The PDK used here is ASAP7 with modified .lib files: the timing, capacitance and power values were changed, while the .lef, .gds and wire RC files are unchanged. All results below are for the modified .lib, and differ from what the original PDK gives.

<file path="src/rtl/uart_tx_fifo_if.sv">
// Byte-stream side of the UART transmitter: valid/ready push port plus line and status outputs.
interface uart_tx_fifo_if #(
  parameter int DATA_BITS  = 8,
  parameter int FIFO_DEPTH = 16
);
  logic [DATA_BITS-1:0]        tx_data;
  logic                        tx_valid;
  logic                        tx_ready;
  logic                        txd;
  logic                        tx_busy;
  logic [$clog2(FIFO_DEPTH):0] fifo_level;

  modport master (
    output tx_data, tx_valid,
    input  tx_ready, txd, tx_busy, fifo_level
  );

  modport slave (
    input  tx_data, tx_valid,
    output tx_ready, txd, tx_busy, fifo_level
  );
endinterface

</file>
<file path="src/rtl/uart_tx_fifo.sv">
// UART transmitter fed by a FIFO; queued words leave back-to-back with the next
// start bit directly following the last stop bit.
module uart_tx_fifo #(
  parameter int CLK_DIV    = 5208,
  parameter int DATA_BITS  = 8,
  parameter int PARITY     = 0,
  parameter int STOP_BITS  = 1,
  parameter int MSB_FIRST  = 0,
  parameter int FIFO_DEPTH = 16
) (
  input  logic         clk,
  input  logic         rst_n,
  uart_tx_fifo_if.slave bus
);
  localparam int PTR_W = $clog2(FIFO_DEPTH);
  localparam int LVL_W = PTR_W + 1;
  localparam int CNT_W = $clog2(CLK_DIV);
  localparam int BIT_W = $clog2(DATA_BITS);

  typedef enum logic [2:0] {S_IDLE, S_START, S_DATA, S_PARITY, S_STOP} state_t;

  logic [DATA_BITS-1:0] r_mem [FIFO_DEPTH];
  logic [PTR_W-1:0]     r_wr_ptr;
  logic [PTR_W-1:0]     r_rd_ptr;
  logic [LVL_W-1:0]     r_level;

  state_t               r_state;
  logic                 r_txd;
  logic                 r_busy;
  logic [DATA_BITS-1:0] r_shift;
  logic                 r_par;
  logic [CNT_W-1:0]     r_baud;
  logic [BIT_W-1:0]     r_bit_cnt;
  logic                 r_stop_cnt;

  logic                 w_ready;
  logic                 w_push;
  logic                 w_pop;
  logic                 w_has_word;
  logic                 w_bit_end;
  logic                 w_last_stop;
  logic                 w_next_bit;
  logic [DATA_BITS-1:0] w_shift_nxt;
  logic [DATA_BITS-1:0] w_head;

  function automatic logic f_parity(input logic [DATA_BITS-1:0] word);
    return (PARITY == 1) ? ~(^word) : ^word;
  endfunction

  assign w_ready     = (r_level != LVL_W'(FIFO_DEPTH));
  assign w_push      = bus.tx_valid & w_ready;
  assign w_has_word  = (r_level != '0);
  assign w_bit_end   = (r_baud == CNT_W'(CLK_DIV - 1));
  assign w_last_stop = (r_stop_cnt == 1'(STOP_BITS - 1));
  assign w_head      = r_mem[r_rd_ptr];
  // Pop either from idle or exactly on the final stop-bit boundary, so frames abut.
  assign w_pop       = w_has_word &
                       ((r_state == S_IDLE) |
                        ((r_state == S_STOP) & w_bit_end & w_last_stop));

  assign w_next_bit  = (MSB_FIRST != 0) ? r_shift[DATA_BITS-1] : r_shift[0];
  assign w_shift_nxt = (MSB_FIRST != 0) ? (r_shift << 1) : (r_shift >> 1);

  assign bus.tx_ready   = w_ready;
  assign bus.txd        = r_txd;
  assign bus.tx_busy    = r_busy;
  assign bus.fifo_level = r_level;

  always_ff @(posedge clk) begin
    if (w_push) r_mem[r_wr_ptr] <= bus.tx_data;
  end

  always_ff @(posedge clk or negedge rst_n) begin
    if (!rst_n) begin
      r_wr_ptr <= '0;
      r_rd_ptr <= '0;
      r_level  <= '0;
    end else begin
      if (w_push) r_wr_ptr <= r_wr_ptr + PTR_W'(1);
      if (w_pop)  r_rd_ptr <= r_rd_ptr + PTR_W'(1);
      case ({w_push, w_pop})
        2'b10:   r_level <= r_level + LVL_W'(1);
        2'b01:   r_level <= r_level - LVL_W'(1);
        default: r_level <= r_level;
      endcase
    end
  end

  always_ff @(posedge clk or negedge rst_n) begin
    if (!rst_n) begin
      r_state    <= S_IDLE;
      r_txd      <= 1'b1;
      r_busy     <= 1'b0;
      r_shift    <= '0;
      r_par      <= 1'b0;
      r_baud     <= '0;
      r_bit_cnt  <= '0;
      r_stop_cnt <= 1'b0;
    end else begin
      // Every frame load happens in idle or on a bit boundary, so this also zeroes it on load.
      r_baud <= ((r_state == S_IDLE) || w_bit_end) ? '0 : r_baud + CNT_W'(1);

      case (r_state)
        S_IDLE: begin
          r_txd <= 1'b1;
          if (w_pop) begin
            r_shift <= w_head;
            r_par   <= f_parity(w_head);
            r_txd   <= 1'b0;
            r_busy  <= 1'b1;
            r_state <= S_START;
          end
        end
        S_START: begin
          if (w_bit_end) begin
            r_txd     <= w_next_bit;
            r_shift   <= w_shift_nxt;
            r_bit_cnt <= '0;
            r_state   <= S_DATA;
          end
        end
        S_DATA: begin
          if (w_bit_end) begin
            if (r_bit_cnt == BIT_W'(DATA_BITS - 1)) begin
              if (PARITY != 0) begin
                r_txd   <= r_par;
                r_state <= S_PARITY;
              end else begin
                r_txd      <= 1'b1;
                r_stop_cnt <= 1'b0;
                r_state    <= S_STOP;
              end
            end else begin
              r_txd     <= w_next_bit;
              r_shift   <= w_shift_nxt;
              r_bit_cnt <= r_bit_cnt + BIT_W'(1);
            end
          end
        end
        S_PARITY: begin
          if (w_bit_end) begin
            r_txd      <= 1'b1;
            r_stop_cnt <= 1'b0;
            r_state    <= S_STOP;
          end
        end
        S_STOP: begin
          if (w_bit_end) begin
            if (w_last_stop) begin
              if (w_pop) begin
                r_shift <= w_head;
                r_par   <= f_parity(w_head);
                r_txd   <= 1'b0;
                r_state <= S_START;
              end else begin
                r_txd   <= 1'b1;
                r_busy  <= 1'b0;
                r_state <= S_IDLE;
              end
            end else begin
              r_stop_cnt <= r_stop_cnt + 1'b1;
            end
          end
        end
        default: begin
          r_txd   <= 1'b1;
          r_busy  <= 1'b0;
          r_state <= S_IDLE;
        end
      endcase
    end
  end
endmodule

</file>
<file path="src/flat_wrapper.sv">
// flat-port wrapper written by rule: the top's interface ports become plain ports
module uart_tx_fifo_flat 
#(
  parameter int CLK_DIV    = 5208,
  parameter int DATA_BITS  = 8,
  parameter int PARITY     = 0,
  parameter int STOP_BITS  = 1,
  parameter int MSB_FIRST  = 0,
  parameter int FIFO_DEPTH = 16
)
  (clk, rst_n, bus_tx_data, bus_tx_valid, bus_tx_ready, bus_txd, bus_tx_busy, bus_fifo_level);
  uart_tx_fifo_if #(.DATA_BITS(DATA_BITS), .FIFO_DEPTH(FIFO_DEPTH)) bus_i ();
  input  logic clk;
  input  logic rst_n;
  input wire logic [$bits(bus_i.tx_data)-1:0] bus_tx_data;
  input wire logic [$bits(bus_i.tx_valid)-1:0] bus_tx_valid;
  output wire logic [$bits(bus_i.tx_ready)-1:0] bus_tx_ready;
  output wire logic [$bits(bus_i.txd)-1:0] bus_txd;
  output wire logic [$bits(bus_i.tx_busy)-1:0] bus_tx_busy;
  output wire logic [$bits(bus_i.fifo_level)-1:0] bus_fifo_level;
  assign bus_i.tx_data = bus_tx_data;
  assign bus_i.tx_valid = bus_tx_valid;
  assign bus_tx_ready = bus_i.tx_ready;
  assign bus_txd = bus_i.txd;
  assign bus_tx_busy = bus_i.tx_busy;
  assign bus_fifo_level = bus_i.fifo_level;
  uart_tx_fifo #(.CLK_DIV(CLK_DIV), .DATA_BITS(DATA_BITS), .PARITY(PARITY), .STOP_BITS(STOP_BITS), .MSB_FIRST(MSB_FIRST), .FIFO_DEPTH(FIFO_DEPTH)) u_core (.clk(clk), .rst_n(rst_n), .bus(bus_i));
endmodule
</file>
<file path="config.mk">
export PLATFORM = asap7
export DESIGN_NAME = uart_tx_fifo_flat
export DESIGN_NICKNAME = d
export VERILOG_FILES = /design/src/rtl/uart_tx_fifo_if.sv /design/src/rtl/uart_tx_fifo.sv /design/src/flat_wrapper.sv
export SDC_FILE = /design/constraint.sdc
export NUM_CORES = 1
export LEC_CHECK = 0
export BC_NLDM_LIB_FILES = /design/modified/asap7sc7p5t_AO_RVT_FF_nldm_211120.lib /design/modified/asap7sc7p5t_INVBUF_RVT_FF_nldm_220122.lib /design/modified/asap7sc7p5t_OA_RVT_FF_nldm_211120.lib /design/modified/asap7sc7p5t_SIMPLE_RVT_FF_nldm_211120.lib /design/modified/asap7sc7p5t_SEQ_RVT_FF_nldm_220123.lib
export BUFFER_PORTS_ARGS = -buffer_cell BUFx2_ASAP7_75t_R
export CAP_MARGIN = 20
export CORE_MARGIN = 0.75
export CORE_UTILIZATION = 55
export CORNER = BC
export DETAILED_ROUTE_END_ITERATION = 10
export HOLD_SLACK_MARGIN = 8.0
export PLACE_DENSITY = 0.74
export SLEW_MARGIN = 20
export SYNTH_ARGS = -nofsm -noshare
export SYNTH_HDL_FRONTEND = slang
export SYNTH_SLANG_ARGS = --single-unit
</file>
<file path="constraint.sdc">
# times in ps, capacitances in fF
create_clock -name clk -period 375 [get_ports clk]
set_input_delay 56.25 -clock clk [delete_from_list [all_inputs] [get_ports clk]]
set_output_delay 56.25 -clock clk [all_outputs]
set_load 3 [all_outputs]
</file>
<file path="asap7_excerpts/config.mk">
# Some lines of asap7/config.mk
# A value set with ?= is a default, which the design's own settings replace.
export DONT_USE_CELLS          = *x1p*_ASAP7* *xp*_ASAP7*
export DONT_USE_CELLS          += SDF* ICG*
export PLACE_DENSITY ?= 0.60
export MIN_ROUTING_LAYER       ?= M2
export MIN_CLK_ROUTING_LAYER   ?= M4
export MAX_ROUTING_LAYER       ?= M7
</file>
<file path="asap7_excerpts/tech.lef">
# Some lines of asap7/lef/asap7_tech_1x_201209.lef
LAYER M2
  TYPE ROUTING ;
  DIRECTION HORIZONTAL ;
  WIDTH 0.018 ;
  PITCH 0.045 0.036 ;
END M2
LAYER M3
  TYPE ROUTING ;
  DIRECTION VERTICAL ;
  PITCH 0.036 ;
  WIDTH 0.018 ;
END M3
LAYER M4
  TYPE ROUTING ;
  DIRECTION HORIZONTAL ;
  PITCH 0.048 ;
  WIDTH 0.024 ;
END M4
LAYER M5
  TYPE ROUTING ;
  DIRECTION VERTICAL ;
  PITCH 0.048 ;
  WIDTH 0.024 ;
END M5
LAYER M6
  TYPE ROUTING ;
  DIRECTION HORIZONTAL ;
  PITCH 0.064 ;
  WIDTH 0.032 ;
END M6
LAYER M7
  TYPE ROUTING ;
  DIRECTION VERTICAL ;
  PITCH 0.064 ;
  WIDTH 0.032 ;
  TYPE ROUTING ;
  DIRECTION VERTICAL ;
END M7
# Some lines of asap7/lef/asap7sc7p5t_28_R_1x_220121a.lef
SITE asap7sc7p5t
  CLASS CORE ;
  SIZE 0.054 BY 0.270 ;
END asap7sc7p5t
</file>
<file path="asap7_excerpts/setRC.tcl">
# Some lines of asap7/setRC.tcl
# Resistance in kohm and capacitance in fF, per um of wire. Final timing uses extracted values instead.
set_layer_rc -layer M2 -resistance 4.62311E-02 -capacitance 1.84542E-01
set_layer_rc -layer M3 -resistance 3.63251E-02 -capacitance 1.53955E-01
set_layer_rc -layer M4 -resistance 2.03083E-02 -capacitance 1.89434E-01
set_layer_rc -layer M5 -resistance 1.93005E-02 -capacitance 1.71593E-01
set_layer_rc -layer M6 -resistance 1.18619E-02 -capacitance 1.76146E-01
set_layer_rc -layer M7 -resistance 1.25311E-02 -capacitance 1.47030E-01
set_wire_rc -signal -resistance 3.23151E-02 -capacitance 1.73323E-01
set_wire_rc -clock -resistance 5.13971E-02 -capacitance 1.44549E-01
</file>
<file path="asap7_excerpts/modified/cells.lib">
/* Modified .lib (not the original ASAP7 values) */
/* Excerpt of the modified library that the flow read. It holds, for a selection of cell families,
   the type with the most total area after synthesis of run 1. It also covers part of the worst
   setup path after synthesis of run 1. Some of that path's arcs have their delay table, with only
   the index points near the path's slews and loads. Of an arc's conditions, only those that set its
   delay on the path are kept. The other tables are samples, cut to their first index points. All
   files have the units and conditions of the first. Other cells, attributes and tables are omitted.
   */
/* /design/modified/asap7sc7p5t_AO_RVT_FF_nldm_211120.lib (modified) */
library (asap7sc7p5t_AO_RVT_FF_nldm_211120) {
  delay_model : table_lookup;
  capacitive_load_unit (1,ff);
  leakage_power_unit : "1pW";
  time_unit : "1ps";
  voltage_unit : "1V";
  nom_voltage : 0.77;
  lu_table_template (delay_template_7x7_x1) {
    variable_1 : input_net_transition;
    variable_2 : total_output_net_capacitance;
  }
  power_lut_template (power_template_7x7_x1) {
    variable_1 : input_transition_time;
    variable_2 : total_output_net_capacitance;
  }
  cell (AO21x1_ASAP7_75t_R) {
    area : 0.08748;
    leakage_power () {
      value : 48.3889;
    }
    pin (Y) {
      direction : output;
      function : "(A1 * A2) + (B)";
      timing () {
        related_pin : "B";
        timing_sense : positive_unate;
        timing_type : combinational;
        when : "(!A1 * A2)";
        cell_fall (delay_template_7x7_x1) {
          index_1 ("5, 10");
          index_2 ("0.72, 1.44, 2.88");
          values ( \
            "16.4845, 18.8858, 23.0574", \
            "17.7108, 20.1139, 24.2733" \
          );
        }
      }
      internal_power () {
        related_pin : "B";
        when : "(!A1 * !A2)";
        rise_power (power_template_7x7_x1) {
          index_1 ("5, 10");
          index_2 ("0.72, 1.44");
          values ( \
            "0.169406, 0.177375", \
            "0.161272, 0.167829" \
          );
        }
      }
    }
    pin (A1) {
      direction : input;
      capacitance : 0.502206;
    }
    pin (A2) {
      direction : input;
      capacitance : 0.51368;
    }
    pin (B) {
      direction : input;
      capacitance : 0.513915;
    }
  }
}
/* /design/modified/asap7sc7p5t_INVBUF_RVT_FF_nldm_220122.lib (modified) */
library (asap7sc7p5t_INVBUF_RVT_FF_nldm_211120) {
  lu_table_template (delay_template_7x7_x1) {
    variable_1 : input_net_transition;
    variable_2 : total_output_net_capacitance;
  }
  cell (BUFx2_ASAP7_75t_R) {
    area : 0.0729;
    leakage_power () {
      value : 73.9318;
    }
    pin (Y) {
      direction : output;
      function : "A";
      timing () {
        related_pin : "A";
        timing_sense : positive_unate;
        timing_type : combinational;
        cell_rise (delay_template_7x7_x1) {
          index_1 ("5, 10, 20");
          index_2 ("1.44, 2.88");
          values ( \
            "14.7579, 17.4177", \
            "16.5312, 19.1842", \
            "19.6739, 22.3102" \
          );
        }
      }
    }
    pin (A) {
      direction : input;
      capacitance : 0.594353;
    }
  }
  cell (INVx1_ASAP7_75t_R) {
    area : 0.04374;
    leakage_power () {
      value : 17.6127;
    }
    pin (Y) {
      direction : output;
      function : "!A";
      timing () {
        related_pin : "A";
        timing_sense : negative_unate;
        timing_type : combinational;
        cell_rise (delay_template_7x7_x1) {
          index_1 ("20, 40, 80");
          index_2 ("0.72, 1.44, 2.88, 5.76");
          values ( \
            "7.47025, 9.93696, 13.8239, 20.363", \
            "9.96104, 13.2321, 18.439, 26.3234", \
            "13.3884, 17.8796, 24.8205, 35.4348" \
          );
        }
      }
    }
    pin (A) {
      direction : input;
      capacitance : 0.793111;
    }
  }
}
/* /design/modified/asap7sc7p5t_OA_RVT_FF_nldm_211120.lib (modified) */
library (asap7sc7p5t_OA_RVT_FF_nldm_211120) {
  lu_table_template (delay_template_7x7_x1) {
    variable_1 : input_net_transition;
    variable_2 : total_output_net_capacitance;
  }
  cell (OA211x2_ASAP7_75t_R) {
    area : 0.11664;
    leakage_power () {
      value : 54.935;
    }
    pin (Y) {
      direction : output;
      function : "(A1 * B * C) + (A2 * B * C)";
    }
    pin (A1) {
      direction : input;
      capacitance : 0.584459;
    }
    pin (A2) {
      direction : input;
      capacitance : 0.616053;
    }
    pin (B) {
      direction : input;
      capacitance : 0.471978;
    }
    pin (C) {
      direction : input;
      capacitance : 0.483042;
    }
  }
  cell (OAI21x1_ASAP7_75t_R) {
    area : 0.11664;
    pin (Y) {
      direction : output;
      function : "(!A1 * !A2) + (!B)";
      timing () {
        related_pin : "A2";
        timing_sense : negative_unate;
        timing_type : combinational;
        cell_rise (delay_template_7x7_x1) {
          index_1 ("5, 10, 20, 40");
          index_2 ("2.88, 5.76");
          values ( \
            "10.6872, 16.626", \
            "11.6734, 17.6207", \
            "13.6151, 19.5917", \
            "16.6645, 23.3231" \
          );
        }
      }
    }
    pin (A1) {
      direction : input;
      capacitance : 1.33835;
    }
    pin (A2) {
      direction : input;
      capacitance : 1.16523;
    }
    pin (B) {
      direction : input;
      capacitance : 1.4892;
    }
  }
}
/* /design/modified/asap7sc7p5t_SIMPLE_RVT_FF_nldm_211120.lib (modified) */
library (asap7sc7p5t_SIMPLE_RVT_FF_nldm_250407) {
  lu_table_template (delay_template_7x7) {
    variable_1 : input_net_transition;
    variable_2 : total_output_net_capacitance;
  }
  power_lut_template (power_template_7x7) {
    variable_1 : input_transition_time;
    variable_2 : total_output_net_capacitance;
  }
  cell (AND3x1_ASAP7_75t_R) {
    area : 0.08748;
    cell_leakage_power : 50.2962;
    leakage_power () {
      value : 50.2962;
    }
    pin (Y) {
      direction : output;
      function : "(A * B * C)";
    }
    pin (A) {
      direction : input;
      capacitance : 0.77092;
    }
    pin (B) {
      direction : input;
      capacitance : 0.722687;
    }
    pin (C) {
      direction : input;
      capacitance : 0.761592;
    }
  }
  cell (AND4x1_ASAP7_75t_R) {
    area : 0.10206;
    pin (Y) {
      direction : output;
      function : "(A * B * C * D)";
      timing () {
        related_pin : "A";
        timing_sense : positive_unate;
        timing_type : combinational;
        cell_fall (delay_template_7x7) {
          index_1 ("40, 80");
          index_2 ("0.72, 1.44");
          values ( \
            "14.9358, 16.6622", \
            "18.5093, 20.367" \
          );
        }
      }
    }
    pin (A) {
      direction : input;
      capacitance : 0.775956;
    }
    pin (B) {
      direction : input;
      capacitance : 0.724354;
    }
    pin (C) {
      direction : input;
      capacitance : 0.722291;
    }
    pin (D) {
      direction : input;
      capacitance : 0.743466;
    }
  }
  cell (FAx1_ASAP7_75t_R) {
    area : 0.20412;
    cell_leakage_power : 122.161;
    leakage_power () {
      value : 122.161;
    }
    pin (CON) {
      direction : output;
      function : "(!A * !B) + (!A * !CI) + (!B * !CI)";
      timing () {
        related_pin : "CI";
        timing_sense : negative_unate;
        timing_type : combinational;
        when : "(A * !B)";
        cell_fall (delay_template_7x7) {
          index_1 ("5, 10, 20, 40");
          index_2 ("0.72, 1.44, 2.88");
          values ( \
            "15.3849, 19.6412, 27.9703", \
            "17.414, 21.7035, 30.072", \
            "21.4833, 25.9083, 34.2996", \
            "26.9595, 32.7926, 42.6558" \
          );
        }
      }
    }
    pin (SN) {
      direction : output;
      function : "(A * B * !CI) + (A * !B * CI) + (!A * B * CI) + (!A * !B * !CI)";
    }
    pin (A) {
      direction : input;
      capacitance : 1.77765;
    }
    pin (B) {
      direction : input;
      capacitance : 1.95052;
    }
    pin (CI) {
      direction : input;
      capacitance : 1.43662;
    }
  }
  cell (NAND2x1_ASAP7_75t_R) {
    area : 0.08748;
    cell_leakage_power : 70.1019;
    leakage_power () {
      value : 70.1019;
    }
    pin (Y) {
      direction : output;
      function : "(!A) + (!B)";
    }
    pin (A) {
      direction : input;
      capacitance : 0.971082;
    }
    pin (B) {
      direction : input;
      capacitance : 0.972495;
    }
  }
  cell (NAND3x1_ASAP7_75t_R) {
    area : 0.16038;
    pin (Y) {
      direction : output;
      function : "(!A) + (!B) + (!C)";
      timing () {
        related_pin : "A";
        timing_sense : negative_unate;
        timing_type : combinational;
        cell_fall (delay_template_7x7) {
          index_1 ("20, 40");
          index_2 ("2.88, 5.76");
          values ( \
            "18.2159, 26.1801", \
            "22.6112, 32.813" \
          );
        }
      }
    }
    pin (A) {
      direction : input;
      capacitance : 1.27861;
    }
    pin (B) {
      direction : input;
      capacitance : 1.24376;
    }
    pin (C) {
      direction : input;
      capacitance : 1.20007;
    }
  }
  cell (NOR2x1_ASAP7_75t_R) {
    area : 0.08748;
    cell_leakage_power : 24.7714;
    leakage_power () {
      value : 24.7714;
    }
    pin (Y) {
      direction : output;
      function : "(!A * !B)";
      timing () {
        related_pin : "A";
        timing_sense : negative_unate;
        timing_type : combinational;
        cell_rise (delay_template_7x7) {
          index_1 ("5, 10, 20");
          index_2 ("0.72, 1.44, 2.88");
          values ( \
            "5.56019, 7.10824, 10.136", \
            "6.55892, 8.15638, 11.1993", \
            "7.8456, 9.75021, 13.1314" \
          );
        }
      }
      internal_power () {
        related_pin : "B";
        rise_power (power_template_7x7) {
          index_1 ("5, 10, 20");
          index_2 ("0.72, 1.44");
          values ( \
            "0.489533, 0.500846", \
            "0.476955, 0.486336", \
            "0.474732, 0.479492" \
          );
        }
      }
    }
    pin (A) {
      direction : input;
      capacitance : 1.02407;
    }
    pin (B) {
      direction : input;
      capacitance : 1.03794;
    }
  }
  cell (OR4x1_ASAP7_75t_R) {
    area : 0.10206;
    cell_leakage_power : 43.7057;
    leakage_power () {
      value : 43.7057;
    }
    pin (Y) {
      direction : output;
      function : "(A) + (B) + (C) + (D)";
    }
    pin (A) {
      direction : input;
      capacitance : 0.617514;
    }
    pin (B) {
      direction : input;
      capacitance : 0.576826;
    }
    pin (C) {
      direction : input;
      capacitance : 0.575594;
    }
    pin (D) {
      direction : input;
      capacitance : 0.592616;
    }
  }
  cell (OR4x2_ASAP7_75t_R) {
    area : 0.11664;
    pin (Y) {
      direction : output;
      function : "(A) + (B) + (C) + (D)";
      timing () {
        related_pin : "D";
        timing_sense : positive_unate;
        timing_type : combinational;
        cell_fall (delay_template_7x7) {
          index_1 ("20, 40");
          index_2 ("2.88, 5.76");
          values ( \
            "40.498, 46.2138", \
            "43.368, 49.0895" \
          );
        }
      }
    }
    pin (A) {
      direction : input;
      capacitance : 0.617536;
    }
    pin (B) {
      direction : input;
      capacitance : 0.577132;
    }
    pin (C) {
      direction : input;
      capacitance : 0.574982;
    }
    pin (D) {
      direction : input;
      capacitance : 0.591932;
    }
  }
  cell (TIEHIx1_ASAP7_75t_R) {
    area : 0.04374;
    cell_leakage_power : 0.423775;
    leakage_power () {
      value : 0.423775;
    }
    pin (H) {
      direction : output;
      function : "1";
    }
  }
  cell (XNOR2x2_ASAP7_75t_R) {
    area : 0.16038;
    cell_leakage_power : 129.667;
    leakage_power () {
      value : 129.667;
    }
    pin (Y) {
      direction : output;
      function : "(A * B) + (!A * !B)";
      timing () {
        related_pin : "B";
        timing_sense : non_unate;
        timing_type : combinational;
        cell_rise (delay_template_7x7) {
          index_1 ("10, 20");
          index_2 ("1.44, 2.88");
          values ( \
            "16.5285, 18.2507", \
            "18.5305, 20.2517" \
          );
        }
      }
    }
    pin (A) {
      direction : input;
      capacitance : 1.33116;
    }
    pin (B) {
      direction : input;
      capacitance : 1.24764;
    }
  }
}
/* /design/modified/asap7sc7p5t_SEQ_RVT_FF_nldm_220123.lib (modified) */
library (asap7sc7p5t_SEQ_RVT_FF_nldm_220123) {
  lu_table_template (delay_template_7x7) {
    variable_1 : input_net_transition;
    variable_2 : total_output_net_capacitance;
  }
  power_lut_template (passive_power_template_7x1) {
    variable_1 : input_transition_time;
  }
  cell (DFFASRHQNx1_ASAP7_75t_R) {
    area : 0.37908;
    pin (QN) {
      direction : output;
      function : "IQN";
      timing () {
        related_pin : "CLK";
        timing_sense : non_unate;
        timing_type : rising_edge;
        cell_fall (delay_template_7x7) {
          index_1 ("5, 10");
          index_2 ("1.44, 2.88, 5.76");
          values ( \
            "53.7861, 62.1863, 74.9986", \
            "55.8306, 64.2317, 77.0401" \
          );
        }
      }
    }
    pin (CLK) {
      direction : input;
      capacitance : 0.52831;
    }
    pin (D) {
      direction : input;
      capacitance : 0.6546;
    }
    pin (RESETN) {
      direction : input;
      capacitance : 0.843054;
    }
    pin (SETN) {
      direction : input;
      capacitance : 1.22268;
    }
    ff (IQN,IQNN) {
      clear : "!SETN";
      clocked_on : "CLK";
      next_state : "!D";
      preset : "!RESETN";
    }
  }
  cell (DFFHQNx1_ASAP7_75t_R) {
    area : 0.2916;
    leakage_power () {
      value : 132.614;
    }
    pin (QN) {
      direction : output;
      function : "IQN";
    }
    pin (CLK) {
      direction : input;
      capacitance : 0.54811;
      internal_power () {
        when : "(!D * !QN)";
        fall_power (passive_power_template_7x1) {
          index_1 ("5, 10, 20");
          values ( \
            "0.635046, 0.62992, 0.625358" \
          );
        }
      }
    }
    pin (D) {
      direction : input;
      capacitance : 0.652417;
    }
    ff (IQN,IQNN) {
      clocked_on : "CLK";
      next_state : "!D";
    }
  }
}
</file>
The following results are with the modified .lib, not the original.
; ---- Cells and area after synthesis of run 1, for the excerpt's cell types
[synth_cell_usage]
columns = cell, count, total_area_um2
row1 = DFFHQNx1, 128, 37.325
row2 = DFFASRHQNx1, 42, 15.921
row3 = AO21x1, 153, 13.384
row4 = NOR2x1, 147, 12.860
row5 = NAND2x1, 86, 7.523
row6 = OA211x2, 57, 6.648
row7 = BUFx2, 66, 4.811
row8 = INVx1, 87, 3.805
row9 = AND3x1, 28, 2.449
row10 = XNOR2x2, 10, 1.604
row11 = OAI21x1, 10, 1.166
row12 = OR4x1, 11, 1.123
row13 = AND4x1, 7, 0.714
row14 = FAx1, 2, 0.408
row15 = NAND3x1, 1, 0.160
row16 = OR4x2, 1, 0.117
row17 = TIEHIx1, 1, 0.044
row18 = types not in the excerpt (12), 84, 8.850
row19 = total, 921, 118.914

; ---- Worst setup path after synthesis of run 1, arc by arc
; OpenSTA, ideal clock, no wires.
[synth_launch]
kind = register to register
launch_clk_at_ps = 0.0
[synth_path_arcs]
columns = cell, arc, edges, input_slew_ps, fanout, load_cap_fF, cell_delay_ps, out_arrival_ps
row1 = DFFASRHQNx1, CLK to QN, rise to fall, 0.0, 5, 4.28, 66.4, 66.4
row2 = OR3x1, C to Y, fall to fall, 44.5, 4, 2.87, 35.3, 101.6
row3 = OR4x2, D to Y, fall to fall, 21.3, 4, 3.48, 41.9, 143.5
row4 = OAI21x1, A2 to Y, fall to rise, 19.3, 7, 5.38, 18.7, 162.2
row5 = NAND3x1, A to Y, rise to fall, 32.1, 5, 4.48, 26.0, 188.2
row6 = INVx1, A to Y, fall to rise, 38.6, 2, 3.38, 19.5, 207.7
row7 = FAx1, CI to CON, rise to fall, 24.8, 3, 2.13, 31.8, 239.4
row8 = INVx1, A to Y, fall to rise, 46.4, 1, 1.43, 13.9, 253.4
row9 = FAx1, CI to CON, rise to fall, 16.9, 2, 1.80, 26.7, 280.1
row10 = AND4x1, A to Y, fall to fall, 41.6, 1, 0.51, 14.6, 294.7
row11 = AO21x1, B to Y, fall to fall, 5.2, 1, 1.13, 17.9, 312.6
row12 = XNOR2x2, B to Y, fall to rise, 10.4, 1, 0.65, 15.7, 328.2
[synth_capture]
t_arrival_ps = 328.2
t_required_ps = 355.6
setup_slack_ps = 27.4

The following results are with the modified .lib, not the original.
==> results of run 1 <==
-- sequential cells by signal, indices dropped and copies added (netlist names) --
register               flops
u_core.r_state             3
u_core.bus.txd             1
u_core.r_rd_ptr            4
u_core.r_baud             13
u_core.r_shift             8
u_core.r_mem             128
u_core.r_wr_ptr            4
u_core.r_bit_cnt           3
u_core.bus.tx_busy         1
u_core.bus.fifo_level      5
-- critical path: cells and delay by family, from the launching register on --
family / cells / cell delay [ps]
xor gates and xnor gates: 1 / 16
DFF: 1 / 67
buffers and inverters: 2 / 34
adders and majority gates: 2 / 62
and+or+nand+nor: 4 / 116
AOI/OAI and AO/OA: 2 / 42
-- how the worst max path moves through the flow --
stage / to / startpoint / cells past startpoint
after floorplan: u_core.bus.fifo_level[3] / u_core.r_baud[0] / 11
after global placement: u_core.bus.fifo_level[3] / u_core.r_baud[2] / 11
after detailed placement: u_core.bus.fifo_level[3] / u_core.r_baud[2] / 11
after CTS: u_core.bus.fifo_level[3] / u_core.r_baud[2] / 11
after global routing: u_core.bus.fifo_level[3] / u_core.r_baud[2] / 11
final: u_core.bus.fifo_level[3] / u_core.r_baud[2] / 11
-- logic make-up (layout without fill, tap and decap cells) --
family          count (synthesis)  count (layout)  synth area share, %
compound gates                255             255                21.26
xor+xnor                       13              13                1.753
fa+ha+maj                       2               2               0.3433
buf+inv                       154             147                7.369
flops                         170             170                44.78
other cells                     1              42              0.03678
simple gates                  326             326                24.46
-- routing by layer --
layer	wire [microns]	track usage, %
M2	837	23.59
M3	1035	20.14
M4	140	2.084
M5	28	2.105
M6	0	0
M7	0	0
-- cells in the final DEF (no fill, tap or decap), types with 18 or more instances in the layout --
cell / synthesis / routed
NAND2x1: 86 / 86
AO21x1: 153 / 153
TIEHIx1: 1 / 42
INVx1: 87 / 87
NOR2x1: 147 / 147
DFFASRHQNx1: 42 / 42
OA211x2: 57 / 57
DFFHQNx1: 128 / 128
AND3x1: 28 / 28
OA21x2: 18 / 18
BUFx2: 66 / 21
-- power groups by stage --
stage	Combinational, mW	Sequential (mW)	Clock [mW]
detailed placement	0.932	1.30	0
global placement	0.924	1.30	0
CTS	0.937	1.28	0.624
floorplan	0.900	1.26	0
finish	0.937	1.28	0.619
global route	0.982	1.30	0.644
-- area by class of cell --
class                   instances  area, sq um
fillers                      1176        87.61
multi-input cells             596        56.99
flip-flops and latches        170        53.25
clock buffers                  25        4.564
inverters                      87        3.805
well taps                     108        3.149
repair buffers                 28        2.347
tie cells                      42        1.837
clock inverters                 7       0.5978
-- repair_timing --
item | in CTS | in global routing
endpoints found under the setup margin | 0 | 1
gates resized for setup | 0 | 1
hold buffers | 1 | 0
setup buffers | 0 | 0
endpoints found under the hold margin | 4 | 0
==> metrics.txt, run 1 <==
total congestion overflow 0; highest clock rate 2793 MHz; Util after Layout 59.09%; share of cells above drive strength 1 18.53%; Cell Rows 54; status finished clean; Post-Syn Instances 921; Final setup violation count 0; Die W 16.20 microns; clock power share 21.8%; critical path class register to register; Final HPWL DP 1354 microns; CP max stage cell DFFASRHQNx1; n_diodes 0; largest net degree at the start of global routing 77; FF-to-FF End u_core.bus.fifo_level[3]; crit start category register; YS warnings 1; Slew Limit Fails 0; Max Cap Viol 0; post-route setup slack 16.98 ps; Worst-Skew Late Latency 76 ps; sequential-to-total area share from yosys stat 44.78%; mean area per synthesized cell 0.1291 sq um; PwrDens 22430 nW/um^2; Crit path arrival time 413 ps; crit-path cells OR3x1, OR4x2, OAI21x1, NAND3x2, INVx1, FAx1, INVx1, FAx1, AND4x1, AO21x1, XNOR2x2; sw frac 31.36%; critical path peak fanout 7; Comb power frac 33.0%; fin crit share 95.47%; Final min period 358.0 ps; Net Sw Power 890.0 uW; Slew @ Worst Pin 195.9 ps; top cells by count, synth AO21x1, NOR2x1, DFFHQNx1; IO buf count 18; Worst R2R Setup Slack 17 ps; crit path capture type register; clk buf depth 2; total number of vias 7667; H-tree depth 4; DR WL/cell 1.921 microns; setup TNS 0 ps; post-placement cell count 1030; Clock Sinks 170; area share of the largest cell type after synthesis 31.39%; largest area contributor in the synthesized netlist DFFHQNx1; hold path cells 2; area delta synth->final 6.413%; post-route cell area 126.5 sq um; skew final 5.987 ps; maximum vdd drop 0.005277 V; Slew HR 38.77%; synthesized area 118.9 sq um; register bit total from synthesis 170; CTS tree built; global-route wire length before repair 3303 microns; via/cell ratio 7.213; unrepaired setup endpoints after global routing false; DRT iter0 DRCs 213; library cells used by synthesis 29; top_reg_cell synth DFFHQNx1; initial core utilization 55.53%; Post-DRT Antenna Nets 0; internal power 1.948 mW; Final Hold Viols 0; Die Y 16.20 microns; Initial DRT Pass Iterations 4; Root Driver BUFx4; Crit path required time 430 ps; Nets 955; Synth area leaders DFFHQNx1, DFFASRHQNx1, AO21x1, NOR2x1, NAND2x1; Reg2Reg Depth 11; Worst Setup Slack post-DPL 17.21 ps; share of synthesized flip-flops with an asynchronous set or reset 24.71%; vias in the first global route 6807; IO Pins 19; Hold Path Class input pin to register; total detailed-routing wirelength 2042 microns; final hold slack 12.77 ps; DRC 0; final std cells w/o fill 1063; Worst path max stage delay 67 ps; most frequent cell after synthesis AO21x1; Worst-path clk slew 16 ps; Sequential Power Share 45.2%; total track usage 9.826%; GPL Wtd Cong 0.5651; Pleak 55.66 nW; reg-to-reg startpoint u_core.r_baud[2]; CTS buffer count 17; Hold Path Origin bus_tx_data[0]; Worst Hold End u_core.r_mem[15][0]; core area 214.2 sq um; Area after DPL 121.2 sq um; Design Power 2.838 mW; Die ar. 262.6 sq um
Power figures use the tool's default switching activity.
==> run 2, diff against run 1 <==
--- a/config.mk
+++ b/config.mk
@@ -14,7 +14,7 @@
 export DETAILED_ROUTE_END_ITERATION = 10
 export HOLD_SLACK_MARGIN = 8.0
 export PLACE_DENSITY = 0.74
-export SLEW_MARGIN = 20
+export RECOVER_POWER = 100
 export SYNTH_ARGS = -nofsm -noshare
 export SYNTH_HDL_FRONTEND = slang
 export SYNTH_SLANG_ARGS = --single-unit
The following results are with the modified .lib, not the original.
==> run 2 against run 1 <==
Clock skew is the same. Via count shrank 0.17%. Worst hold slack unchanged. Sequential cell count is the same. Utilization about the same. Clock power hardly changed. Non-clock buffer count is the same. Critical endpoint unchanged. Largest power group unchanged.
==> metrics.txt, run 2 (synthesized netlist as in run 1, its figures left out) <==
sw frac 31.36%; Post-CTS Setup Repair Bufs 0; # fillers 1176; Worst Hold End u_core.r_mem[15][0]; IO buf count 18; Root Driver BUFx4; Slew Limit Fails 0; core area 214.2 sq um; setup TNS 0 ps; Slew HR 38.77%; Reg2Reg Depth 11; Design Power 2.838 mW; GPL Wtd Cong 0.5651; Crit path required time 430 ps; Pleak 55.55 nW; Comb power frac 33.0%; critical path peak fanout 7; Largest register FFs 128; commonest cells after routing, fill and taps aside AO21x1, NOR2x1, DFFHQNx1, INVx1, NAND2x1; Final min period 358.0 ps; largest net degree at the start of global routing 77; hold path cells 2; CTS tree built; highest clock rate 2793 MHz; status finished clean; Slew @ Worst Pin 195.9 ps; clock power share 21.8%; Max Cap Viol 0; Net Sw Power 889.9 uW; crit path capture type register; DR WL/cell 1.921 microns; Worst R2R Setup Slack 17 ps; total number of vias 7654; Final setup violation count 0; commonest non-fill, non-tap cell in the layout AO21x1; skew final 5.987 ps; area delta synth->final 6.376%; biggest regs u_core.r_mem x128, u_core.r_baud x13, u_core.r_shift x8; maximum vdd drop 0.005278 V; fin crit share 95.48%; Die ar. 262.6 sq um; unrepaired setup endpoints after global routing false; Sequential Power Share 45.2%; Die Y 16.20 microns; H-tree depth 4; clk buf depth 2; crit start category register; Worst-Skew Late Latency 76 ps; CTS buffer count 17; reg-to-reg startpoint u_core.r_baud[2]; IO Pins 19; Initial DRT Pass Iterations 3; PwrDens 22430 nW/um^2; via/cell ratio 7.200; Largest Register u_core.r_mem; Final HPWL DP 1354 microns; n_diodes 0; FF-to-FF End u_core.bus.fifo_level[3]; Util after Layout 59.07%; Post-DRT Antenna Nets 0; Clock Sinks 170; Nets 955; initial core utilization 55.53%; DRC 0; critical path class register to register; vias in the first global route 6807; total congestion overflow 0; Hold Path Origin bus_tx_data[0]; DRT iter0 DRCs 218; Crit path arrival time 413 ps; internal power 1.948 mW; total detailed-routing wirelength 2042 microns; Worst-path clk slew 16 ps; Cell Rows 54; total track usage 9.826%; global-route wire length before repair 3303 microns; Final Hold Viols 0; Hold Path Class input pin to register; Die W 16.20 microns; share of cells above drive strength 1 18.53%
-- run 2: worst max path at each step --
stage                     slack [ps]                       end             start  depth (start not counted)
after floorplan                   27  u_core.bus.fifo_level[3]  u_core.r_baud[0]                         11
after global placement            23  u_core.bus.fifo_level[3]  u_core.r_baud[2]                         11
after detailed placement          17  u_core.bus.fifo_level[3]  u_core.r_baud[2]                         11
after CTS                         12  u_core.bus.fifo_level[3]  u_core.r_baud[2]                         11
after global routing               6  u_core.bus.fifo_level[3]  u_core.r_baud[2]                         11
final                             17  u_core.bus.fifo_level[3]  u_core.r_baud[2]                         11
-- run 2: area by class of cell --
class	instances	area (sq um)	area share (%)
tie	42	1.837	1.452
sequential	170	53.25	42.09
clock inverter	7	0.5978	0.4726
multi-input combinational	596	56.99	45.06
timing repair buffer	28	2.304	1.821
inverter	87	3.805	3.008
tap	108	3.149	2.490
clock buffer	25	4.564	3.608
-- run 2: power by group through the flow --
stage	Clock (mW)	Sequential, mW	Combinational (mW)
3_3_place_gp	0	1.30	0.924
3_5_place_dp	0	1.30	0.932
5_1_grt	0.644	1.30	0.982
4_1_cts	0.624	1.28	0.937
6_report	0.619	1.28	0.937
2_1_floorplan	0	1.26	0.900
-- run 2: routing by layer --
metal	global-route usage [%]	wire [microns]
M2	23.59	840
M3	20.14	1036
M4	2.084	138
M5	2.105	28
M6	0	0
M7	0	0
-- run 2: worst max-delay path, stage by stage (launching register included) --
cell and delay (ps):
DFFASRHQNx1 67, OR3x1 37, OR4x2 43, OAI21x1 23, NAND3x2 22, INVx1 19, FAx1 33, INVx1 15
FAx1 28, AND4x1 15, AO21x1 18, XNOR2x2 16
-- run 2: metrics by stage --
| step | hold slack (ps) | cells | cell area, sq um | worst slack, ps |
|---|---|---|---|---|
| 6_report | 12.77 | 1063 | 126.5 | 16.96 |
| 5_1_grt | 9.640 | 1063 | 126.5 | 6.137 |
| 4_1_cts | 13.13 | 1063 | 126.4 | 11.53 |
| 3_5_place_dp | 50.64 | 1030 | 121.2 | 17.21 |
| 3_3_place_gp | 50.70 | 1030 | 121.2 | 23.16 |
| 2_1_floorplan | 21.95 | 962 | 120.7 | 27.38 |
-- run 2: repair_timing --
action                                  in CTS  in global routing
hold endpoints to repair                     4                  0
endpoints found under the setup margin       0                  1
hold buffers                                 1                  0
resized for setup                            0                  1
